## src/rtl/id_stage_pipe_if.sv

```systemverilog
// Bundles the ID-stage pipeline signals: the IF/ID, EX/MEM and MEM/WB inputs and the ID/EX, stall and redirect outputs.
// The slave modport is the decode stage. The master modport is whatever drives it.
interface id_stage_pipe_if #(
  parameter int XLEN = 32
);
  logic            if_valid;
  logic [31:0]     if_instr;
  logic [XLEN-1:0] if_pc;
  logic [4:0]      mem_rd;
  logic            mem_regwrite;
  logic            mem_memread;
  logic [XLEN-1:0] mem_result;
  logic [4:0]      wb_rd;
  logic            wb_we;
  logic [XLEN-1:0] wb_data;

  logic            id_ex_valid;
  logic [7:0]      id_ex_ctrl;
  logic [XLEN-1:0] id_ex_rdata1;
  logic [XLEN-1:0] id_ex_rdata2;
  logic [XLEN-1:0] id_ex_imm;
  logic [XLEN-1:0] id_ex_pc;
  logic [4:0]      id_ex_rs;
  logic [4:0]      id_ex_rt;
  logic [4:0]      id_ex_rd;
  logic            stall_if;
  logic            branch_taken;
  logic [XLEN-1:0] branch_target;

  modport master (
    output if_valid, if_instr, if_pc, mem_rd, mem_regwrite, mem_memread, mem_result,
           wb_rd, wb_we, wb_data,
    input  id_ex_valid, id_ex_ctrl, id_ex_rdata1, id_ex_rdata2, id_ex_imm, id_ex_pc,
           id_ex_rs, id_ex_rt, id_ex_rd, stall_if, branch_taken, branch_target
  );

  modport slave (
    input  if_valid, if_instr, if_pc, mem_rd, mem_regwrite, mem_memread, mem_result,
           wb_rd, wb_we, wb_data,
    output id_ex_valid, id_ex_ctrl, id_ex_rdata1, id_ex_rdata2, id_ex_imm, id_ex_pc,
           id_ex_rs, id_ex_rt, id_ex_rd, stall_if, branch_taken, branch_target
  );
endinterface

```

## src/rtl/id_stage_pipe.sv

```systemverilog
// MIPS-style ID stage: decode, register file, hazard stall FSM and early beq resolution.
// Defining ID_RF_BYPASS_EN routes same-cycle write-back data to the ID/EX operands.
//
// state | meaning
// RUN   | ID/EX accepts the ID instruction unless a hazard is detected
// STALL | extra load-use bubble cycles; cnt counts down the remaining ones
module id_stage_pipe #(
  parameter int XLEN       = 32,
  parameter int LOAD_STALL = 1
) (
  input logic           clk,
  input logic           rst_n,
  id_stage_pipe_if.slave bus
);
  localparam logic [0:0] S_RUN    = 1'b0;
  localparam logic [0:0] S_STALL  = 1'b1;
  localparam logic [1:0] CNT_LOAD = 2'(LOAD_STALL - 1);

  localparam logic [5:0] OP_R    = 6'h00;
  localparam logic [5:0] OP_LW   = 6'h23;
  localparam logic [5:0] OP_SW   = 6'h2B;
  localparam logic [5:0] OP_BEQ  = 6'h04;
  localparam logic [5:0] OP_ADDI = 6'h08;

  logic [XLEN-1:0] rf_q [32];
  logic [0:0]      state_q, state_d;
  logic [1:0]      cnt_q, cnt_d;

  logic            id_ex_valid_q, id_ex_valid_d;
  logic [7:0]      id_ex_ctrl_q, id_ex_ctrl_d;
  logic [XLEN-1:0] id_ex_rdata1_q, id_ex_rdata1_d;
  logic [XLEN-1:0] id_ex_rdata2_q, id_ex_rdata2_d;
  logic [XLEN-1:0] id_ex_imm_q, id_ex_imm_d;
  logic [XLEN-1:0] id_ex_pc_q, id_ex_pc_d;
  logic [4:0]      id_ex_rs_q, id_ex_rs_d;
  logic [4:0]      id_ex_rt_q, id_ex_rt_d;
  logic [4:0]      id_ex_rd_q, id_ex_rd_d;

  logic [5:0]      opcode;
  logic [4:0]      rs, rt, rd;
  logic [7:0]      ctrl;
  logic            id_ok, is_beq, uses_rt;
  logic [XLEN-1:0] imm_ext;

  assign opcode  = bus.if_instr[31:26];
  assign rs      = bus.if_instr[25:21];
  assign rt      = bus.if_instr[20:16];
  assign rd      = bus.if_instr[15:11];
  assign imm_ext = {{(XLEN-16){bus.if_instr[15]}}, bus.if_instr[15:0]};

  // ctrl = {RegDst, MemRead, MemtoReg, ALUOp[1:0], MemWrite, ALUSrc, RegWrite}
  always_comb begin
    ctrl = 8'h00;
    if (bus.if_valid) begin
      case (opcode)
        OP_R:    ctrl = 8'b1001_0001;
        OP_LW:   ctrl = 8'b0110_0011;
        OP_SW:   ctrl = 8'b0000_0110;
        OP_BEQ:  ctrl = 8'b0000_1000;
        OP_ADDI: ctrl = 8'b0000_0011;
        default: ctrl = 8'h00;
      endcase
    end
  end

  assign id_ok   = (ctrl != 8'h00);
  assign is_beq  = bus.if_valid && (opcode == OP_BEQ);
  assign uses_rt = id_ok && ((opcode == OP_R) || (opcode == OP_SW) || (opcode == OP_BEQ));

  logic [XLEN-1:0] rf_a, rf_b, op_a, op_b, fwd_a, fwd_b;
  assign rf_a = (rs == 5'd0) ? '0 : rf_q[rs];
  assign rf_b = (rt == 5'd0) ? '0 : rf_q[rt];

  logic wb_hit_a, wb_hit_b, mem_hit_a, mem_hit_b;
  assign wb_hit_a  = bus.wb_we && (bus.wb_rd == rs) && (rs != 5'd0);
  assign wb_hit_b  = bus.wb_we && (bus.wb_rd == rt) && (rt != 5'd0);
  assign mem_hit_a = bus.mem_regwrite && !bus.mem_memread && (bus.mem_rd == rs) && (rs != 5'd0);
  assign mem_hit_b = bus.mem_regwrite && !bus.mem_memread && (bus.mem_rd == rt) && (rt != 5'd0);

`ifdef ID_RF_BYPASS_EN
  assign op_a = wb_hit_a ? bus.wb_data : rf_a;
  assign op_b = wb_hit_b ? bus.wb_data : rf_b;
`else
  assign op_a = rf_a;
  assign op_b = rf_b;
`endif

  assign fwd_a = mem_hit_a ? bus.mem_result : (wb_hit_a ? bus.wb_data : rf_a);
  assign fwd_b = mem_hit_b ? bus.mem_result : (wb_hit_b ? bus.wb_data : rf_b);

  logic [4:0] ex_dest;
  logic       haz_load, haz_ex, haz_mem, hazard, run, accept;
  assign ex_dest  = id_ex_ctrl_q[7] ? id_ex_rd_q : id_ex_rt_q;
  assign haz_load = id_ok && id_ex_valid_q && id_ex_ctrl_q[6] && (id_ex_rt_q != 5'd0) &&
                    ((id_ex_rt_q == rs) || (uses_rt && (id_ex_rt_q == rt)));
  assign haz_ex   = is_beq && id_ex_valid_q && id_ex_ctrl_q[0] && (ex_dest != 5'd0) &&
                    ((ex_dest == rs) || (ex_dest == rt));
  assign haz_mem  = is_beq && bus.mem_memread && (bus.mem_rd != 5'd0) &&
                    ((bus.mem_rd == rs) || (bus.mem_rd == rt));
  assign hazard   = haz_load || haz_ex || haz_mem;
  assign run      = (state_q == S_RUN);
  assign accept   = run && !hazard;

  assign bus.stall_if      = rst_n && (run ? hazard : 1'b1);
  assign bus.branch_taken  = rst_n && accept && is_beq && (fwd_a == fwd_b);
  assign bus.branch_target = bus.if_pc + (imm_ext << 2);

  // The detection cycle is the first bubble; STALL supplies the remaining LOAD_STALL-1.
  always_comb begin
    state_d = state_q;
    cnt_d   = cnt_q;
    if (run) begin
      if (haz_load && (CNT_LOAD != 2'd0)) begin
        state_d = S_STALL;
        cnt_d   = CNT_LOAD;
      end
    end else if (cnt_q > 2'd1) begin
      cnt_d = cnt_q - 2'd1;
    end else begin
      state_d = S_RUN;
      cnt_d   = 2'd0;
    end
  end

  always_comb begin
    id_ex_valid_d  = 1'b0;
    id_ex_ctrl_d   = 8'h00;
    id_ex_rdata1_d = '0;
    id_ex_rdata2_d = '0;
    id_ex_imm_d    = '0;
    id_ex_pc_d     = '0;
    id_ex_rs_d     = 5'd0;
    id_ex_rt_d     = 5'd0;
    id_ex_rd_d     = 5'd0;
    if (accept && id_ok) begin
      id_ex_valid_d  = 1'b1;
      id_ex_ctrl_d   = ctrl;
      id_ex_rdata1_d = op_a;
      id_ex_rdata2_d = op_b;
      id_ex_imm_d    = imm_ext;
      id_ex_pc_d     = bus.if_pc;
      id_ex_rs_d     = rs;
      id_ex_rt_d     = rt;
      id_ex_rd_d     = rd;
    end
  end

  always_ff @(posedge clk) begin
    if (!rst_n) begin
      state_q        <= S_RUN;
      cnt_q          <= 2'd0;
      id_ex_valid_q  <= 1'b0;
      id_ex_ctrl_q   <= 8'h00;
      id_ex_rdata1_q <= '0;
      id_ex_rdata2_q <= '0;
      id_ex_imm_q    <= '0;
      id_ex_pc_q     <= '0;
      id_ex_rs_q     <= 5'd0;
      id_ex_rt_q     <= 5'd0;
      id_ex_rd_q     <= 5'd0;
      for (int i = 0; i < 32; i++) rf_q[i] <= '0;
    end else begin
      state_q        <= state_d;
      cnt_q          <= cnt_d;
      id_ex_valid_q  <= id_ex_valid_d;
      id_ex_ctrl_q   <= id_ex_ctrl_d;
      id_ex_rdata1_q <= id_ex_rdata1_d;
      id_ex_rdata2_q <= id_ex_rdata2_d;
      id_ex_imm_q    <= id_ex_imm_d;
      id_ex_pc_q     <= id_ex_pc_d;
      id_ex_rs_q     <= id_ex_rs_d;
      id_ex_rt_q     <= id_ex_rt_d;
      id_ex_rd_q     <= id_ex_rd_d;
      if (bus.wb_we && (bus.wb_rd != 5'd0)) rf_q[bus.wb_rd] <= bus.wb_data;
    end
  end

  assign bus.id_ex_valid  = id_ex_valid_q;
  assign bus.id_ex_ctrl   = id_ex_ctrl_q;
  assign bus.id_ex_rdata1 = id_ex_rdata1_q;
  assign bus.id_ex_rdata2 = id_ex_rdata2_q;
  assign bus.id_ex_imm    = id_ex_imm_q;
  assign bus.id_ex_pc     = id_ex_pc_q;
  assign bus.id_ex_rs     = id_ex_rs_q;
  assign bus.id_ex_rt     = id_ex_rt_q;
  assign bus.id_ex_rd     = id_ex_rd_q;
endmodule
```

## src/flat_wrapper.sv

```systemverilog
// flat-port wrapper written by rule: the top's interface ports become plain ports
module id_stage_pipe_flat 
#(
  parameter int XLEN       = 32,
  parameter int LOAD_STALL = 1
)
  (clk, rst_n, bus_if_valid, bus_if_instr, bus_if_pc, bus_mem_rd, bus_mem_regwrite, bus_mem_memread, bus_mem_result, bus_wb_rd, bus_wb_we, bus_wb_data, bus_id_ex_valid, bus_id_ex_ctrl, bus_id_ex_rdata1, bus_id_ex_rdata2, bus_id_ex_imm, bus_id_ex_pc, bus_id_ex_rs, bus_id_ex_rt, bus_id_ex_rd, bus_stall_if, bus_branch_taken, bus_branch_target);
  id_stage_pipe_if #(.XLEN(XLEN)) bus_i ();
  input logic clk;
  input logic rst_n;
  input wire logic [$bits(bus_i.if_valid)-1:0] bus_if_valid;
  input wire logic [$bits(bus_i.if_instr)-1:0] bus_if_instr;
  input wire logic [$bits(bus_i.if_pc)-1:0] bus_if_pc;
  input wire logic [$bits(bus_i.mem_rd)-1:0] bus_mem_rd;
  input wire logic [$bits(bus_i.mem_regwrite)-1:0] bus_mem_regwrite;
  input wire logic [$bits(bus_i.mem_memread)-1:0] bus_mem_memread;
  input wire logic [$bits(bus_i.mem_result)-1:0] bus_mem_result;
  input wire logic [$bits(bus_i.wb_rd)-1:0] bus_wb_rd;
  input wire logic [$bits(bus_i.wb_we)-1:0] bus_wb_we;
  input wire logic [$bits(bus_i.wb_data)-1:0] bus_wb_data;
  output wire logic [$bits(bus_i.id_ex_valid)-1:0] bus_id_ex_valid;
  output wire logic [$bits(bus_i.id_ex_ctrl)-1:0] bus_id_ex_ctrl;
  output wire logic [$bits(bus_i.id_ex_rdata1)-1:0] bus_id_ex_rdata1;
  output wire logic [$bits(bus_i.id_ex_rdata2)-1:0] bus_id_ex_rdata2;
  output wire logic [$bits(bus_i.id_ex_imm)-1:0] bus_id_ex_imm;
  output wire logic [$bits(bus_i.id_ex_pc)-1:0] bus_id_ex_pc;
  output wire logic [$bits(bus_i.id_ex_rs)-1:0] bus_id_ex_rs;
  output wire logic [$bits(bus_i.id_ex_rt)-1:0] bus_id_ex_rt;
  output wire logic [$bits(bus_i.id_ex_rd)-1:0] bus_id_ex_rd;
  output wire logic [$bits(bus_i.stall_if)-1:0] bus_stall_if;
  output wire logic [$bits(bus_i.branch_taken)-1:0] bus_branch_taken;
  output wire logic [$bits(bus_i.branch_target)-1:0] bus_branch_target;
  assign bus_i.if_valid = bus_if_valid;
  assign bus_i.if_instr = bus_if_instr;
  assign bus_i.if_pc = bus_if_pc;
  assign bus_i.mem_rd = bus_mem_rd;
  assign bus_i.mem_regwrite = bus_mem_regwrite;
  assign bus_i.mem_memread = bus_mem_memread;
  assign bus_i.mem_result = bus_mem_result;
  assign bus_i.wb_rd = bus_wb_rd;
  assign bus_i.wb_we = bus_wb_we;
  assign bus_i.wb_data = bus_wb_data;
  assign bus_id_ex_valid = bus_i.id_ex_valid;
  assign bus_id_ex_ctrl = bus_i.id_ex_ctrl;
  assign bus_id_ex_rdata1 = bus_i.id_ex_rdata1;
  assign bus_id_ex_rdata2 = bus_i.id_ex_rdata2;
  assign bus_id_ex_imm = bus_i.id_ex_imm;
  assign bus_id_ex_pc = bus_i.id_ex_pc;
  assign bus_id_ex_rs = bus_i.id_ex_rs;
  assign bus_id_ex_rt = bus_i.id_ex_rt;
  assign bus_id_ex_rd = bus_i.id_ex_rd;
  assign bus_stall_if = bus_i.stall_if;
  assign bus_branch_taken = bus_i.branch_taken;
  assign bus_branch_target = bus_i.branch_target;
  id_stage_pipe #(.XLEN(XLEN), .LOAD_STALL(LOAD_STALL)) u_core (.clk(clk), .rst_n(rst_n), .bus(bus_i));
endmodule
```

## config.mk

```make
export PLATFORM = asap7
export DESIGN_NAME = id_stage_pipe_flat
export DESIGN_NICKNAME = d
export VERILOG_FILES = /design/src/rtl/id_stage_pipe_if.sv /design/src/rtl/id_stage_pipe.sv /design/src/flat_wrapper.sv
export SDC_FILE = /design/constraint.sdc
export NUM_CORES = 2
export LEC_CHECK = 0
export ABC_AREA = 1
export CORE_ASPECT_RATIO = 1.25
export CORE_MARGIN = 1.5
export CORE_UTILIZATION = 66
export CORNER = TC
export CTS_BUF_LIST = BUFx4_ASAP7_75t_R BUFx8_ASAP7_75t_R
export CTS_CLUSTER_DIAMETER = 25
export DETAILED_ROUTE_END_ITERATION = 7
export DONT_BUFFER_PORTS = 1
export PLACE_DENSITY = 0.91
export REMOVE_ABC_BUFFERS = 1
export SYNTH_ARGS = -nofsm -noshare
export SYNTH_HDL_FRONTEND = slang
export SYNTH_SLANG_ARGS = --single-unit
```

## constraint.sdc

```tcl
# times in ps, capacitances in fF
create_clock -name clk -period 450 [get_ports clk]
set_input_delay 67.5 -clock clk [delete_from_list [all_inputs] [get_ports clk]]
set_output_delay 67.5 -clock clk [all_outputs]
set_load 3 [all_outputs]
```

==> run metrics <==
status finished with violations; failing checks max-slew violations, negative setup slack; CTS root buf BUFx8; # diodes 0; Post-Syn Area 0.00109 mm^2; Die Ht 48.4 um; CP top delay family compound AO/OA/AOI/OAI gates; Leak 1070 nW; setup_tns -209 ps; sum of buffers and inverters on the critical path 4; M2 usage 0.412; CP Data Arrival Time 531 ps; Crit Path Max Fanout 45; Max Cap Violations 0; period utilisation layout 1.33; CTS HTree Levels 4; Cells after Synth 9303; Sw Pwr 1.98 mW; final setup vio count 10; critical path, cell by cell BUFx24, CKINVDCx8, BUFx6f, BUFx10, AOI21x1, OAI21x1, OAI21x1, NOR2x1, OAI21x1, AOI21x1, OAI21x1, XOR2x2, NAND2x1, NOR2x1, NAND3x1, NOR3x2; Most common cell on crit path OAI21x1; max_slew headroom -0.0725; CTS Sinks 1124; Placer Congestion 0.670; Switching Fraction 0.287; Worst-path clk slew 15 ps; fraction of layout instances using a drive strength above 1 0.192; GR Util M3 0.448; largest family of logic cells by synthesized area compound AO/OA/AOI/OAI gates; total clock buffers created by CTS 133; Worst Clk Skew 9.25 ps; Worst-Margin Slew 343 ps; Critical Path Source Type primary input; GR peak layer M3; hpwl dp 23400 um; Critical Path Slowest Stage Cell BUFx24; Peak VDD IR 3.37 mV; number of global-route vias before repair 85300; reg2reg start u_core.bus.id_ex_ctrl[4]$_SDFF_PN0_; CP Class in -> out; min-delay src bus_if_instr[25]; Rows 167; Slew Limit Fails 12; min-delay worst type in -> reg; post-synthesis xor/xnor area fraction 0.0145; CP Launch Point bus_if_instr[23]; Non-Filler Instances 10000; placed cell count 9551; compound-gate portion of the synthesized area 0.380; RSZ-0062 raised after global routing true; placed cell area 0.00111 mm^2; grt ovf 0; YS warnings 1; Area growth, synth to finish 7.58%; Final WS setup -148 ps; Cell Pwr Density 5900 mW/mm^2; logic gate share of total power 0.184; via/cell ratio 9.53; 1st-iter DRT viols 2593; wire per inst 3.73 um; M3 wire length 17400 um; Tot GR Track Use 0.225; wire length on M4 8570 um; area of the die 0.00190 mm^2; CP peak stage delay 37 ps; flop-to-flop setup slack 22 ps; Mean Syn Cell Area 0.117 um^2; Port-buffer cells 0; core region area 0.00163 mm^2; CTS max path bufs 3; DRC Markers 0; via count 95300; Total Power 6.90 mW; Die Wd 39.3 um; hold_ws 4.83 ps; post-synthesis sequential area ratio 0.302; dpl ws -131 ps; fin nets 9635; Tmin final 598 ps; Synth async-reset ratio 0; CTS tree done; sequential share of power 0.437; fin area 0.00117 mm^2; Distinct cells, synth 42; CP Capture Type output port; WL final 37300 um; most common cell after layout, fill and taps aside INVx1; Worst-Skew Late Latency 115 ps; simple-gate share of the synthesized area 0.176; post-layout util 0.715; most frequent cells in the layout 1392 x INVx1, 1124 x DFFHQNx1, 1121 x OAI21x1; Fmax 1.67 GHz; largest net degree at the start of global routing 104; Hold Vio Cnt, Final 0; wl on M2 7720 um; post-route ant nets 0; DR pass1 iterations 8; M4 usage 0.122; post-synthesis adder-cell area fraction 0.000188; initial core utilization 0.665; Top FF cell, synth DFFHQNx1; first-pass GRT wire length 52200 um; #FFs+latches synth 1124; worst endpoint required time 383 ps; Clock Power Share 0.379; internal power 4.91 mW; I/O pin cnt 330
layer usage:
layer,vias to the layer above,part of all wire
M4,2491,0.23
M1,31800,-
M3,12700,0.47
M6,24,0.0053
M5,189,0.089
M2,48200,0.21
M7,-,0.0034
kinds of logic after synthesis:
logic type	after synthesis
compound gates	3579
buf+inv	2361
simple gates	2140
flops	1124
xor+xnor	98
fa+ha+maj	1
sequential cells by signal, summed over array words and instances, names as in the netlist:
| register | count |
|---|---|
| u_core.rf_q | 992 |
| u_core.bus.id_ex_pc | 32 |
| u_core.bus.id_ex_rdata1 | 32 |
| u_core.bus.id_ex_rdata2 | 32 |
| u_core.bus.id_ex_imm | 11 |
| u_core.bus.id_ex_ctrl | 6 |
| u_core.bus.id_ex_rd | 5 |
| u_core.bus.id_ex_rs | 5 |
| u_core.bus.id_ex_rt | 5 |
| u_core.cnt_q | 2 |
| u_core.bus.id_ex_valid | 1 |
| u_core.state_q | 1 |
worst reg2reg max path, stage by stage (launching register included):
cell	delay (ps)
DFFHQNx1	69
BUFx3	38
NAND2x1	30
AOI21x1	20
NOR2x1	15
NOR2x1	17
NAND3x1	21
AOI21x1	16
OAI21x1	22
BUFx3	28
NAND3x2	13
NOR2x2	14
BUFx3	27
BUFx6f	35
OA21x2	45
path summary, 6_finish.rpt:
check                                      endpoint  cells after the start
min reg2reg        u_core.rf_q[1][23]$_SDFFCE_PN0P_                      2
max reg2reg  u_core.bus.id_ex_rdata2[27]$_SDFF_PN0_                     14
min           u_core.bus.id_ex_rdata1[9]$_SDFF_PN0_                      3
max                                bus_branch_taken                     16
layout make-up:
type	instances	area (um^2)
Tap cell	418	12.2
Fill cell	6127	465
Inverter	1412	63.1
Clock buffer	215	34.7
Clock inverter	18	1.36
Multi-Input combinational cell	5818	620
Timing Repair Buffer	1001	109
Sequential cell	1124	328
Yosys cell counts, drive strengths merged (19+ instances only):
master  instances  area (um^2)
AND2          290         25.4
AND3           63         5.64
AO21          236         20.6
AO32          993          116
AOI21         965          113
AOI211         67         11.7
AOI22          19         2.77
BUF           949         76.7
DFFHQN       1124          328
INV          1412         62.0
NAND2         631         55.3
NAND3          25         4.40
NOR2         1087         95.4
OA21          164         16.7
OAI21        1121          131
XNOR2          27         4.33
XOR2           71         11.4
what timing repair did:
item,4_1_cts,5_1_grt
pin swaps,17,25
hold buffers,195,0
hold endpoints to repair,1054,0
setup endpoints to repair,2,130
setup buffers,8,11
cloned,5,2
resized for setup,21,10
power groups by stage:
stage | logic [mW] | registers (mW) | clock network (mW)
after floorplan | 0.717 | 3.11 | 0
after global placement | 1.12 | 3.11 | 0
after detailed placement | 1.13 | 3.11 | 0
after CTS | 1.21 | 3.02 | 2.56
after global routing | 1.27 | 3.01 | 2.67
final | 1.27 | 3.02 | 2.61
Power figures use the tool's default switching activity.
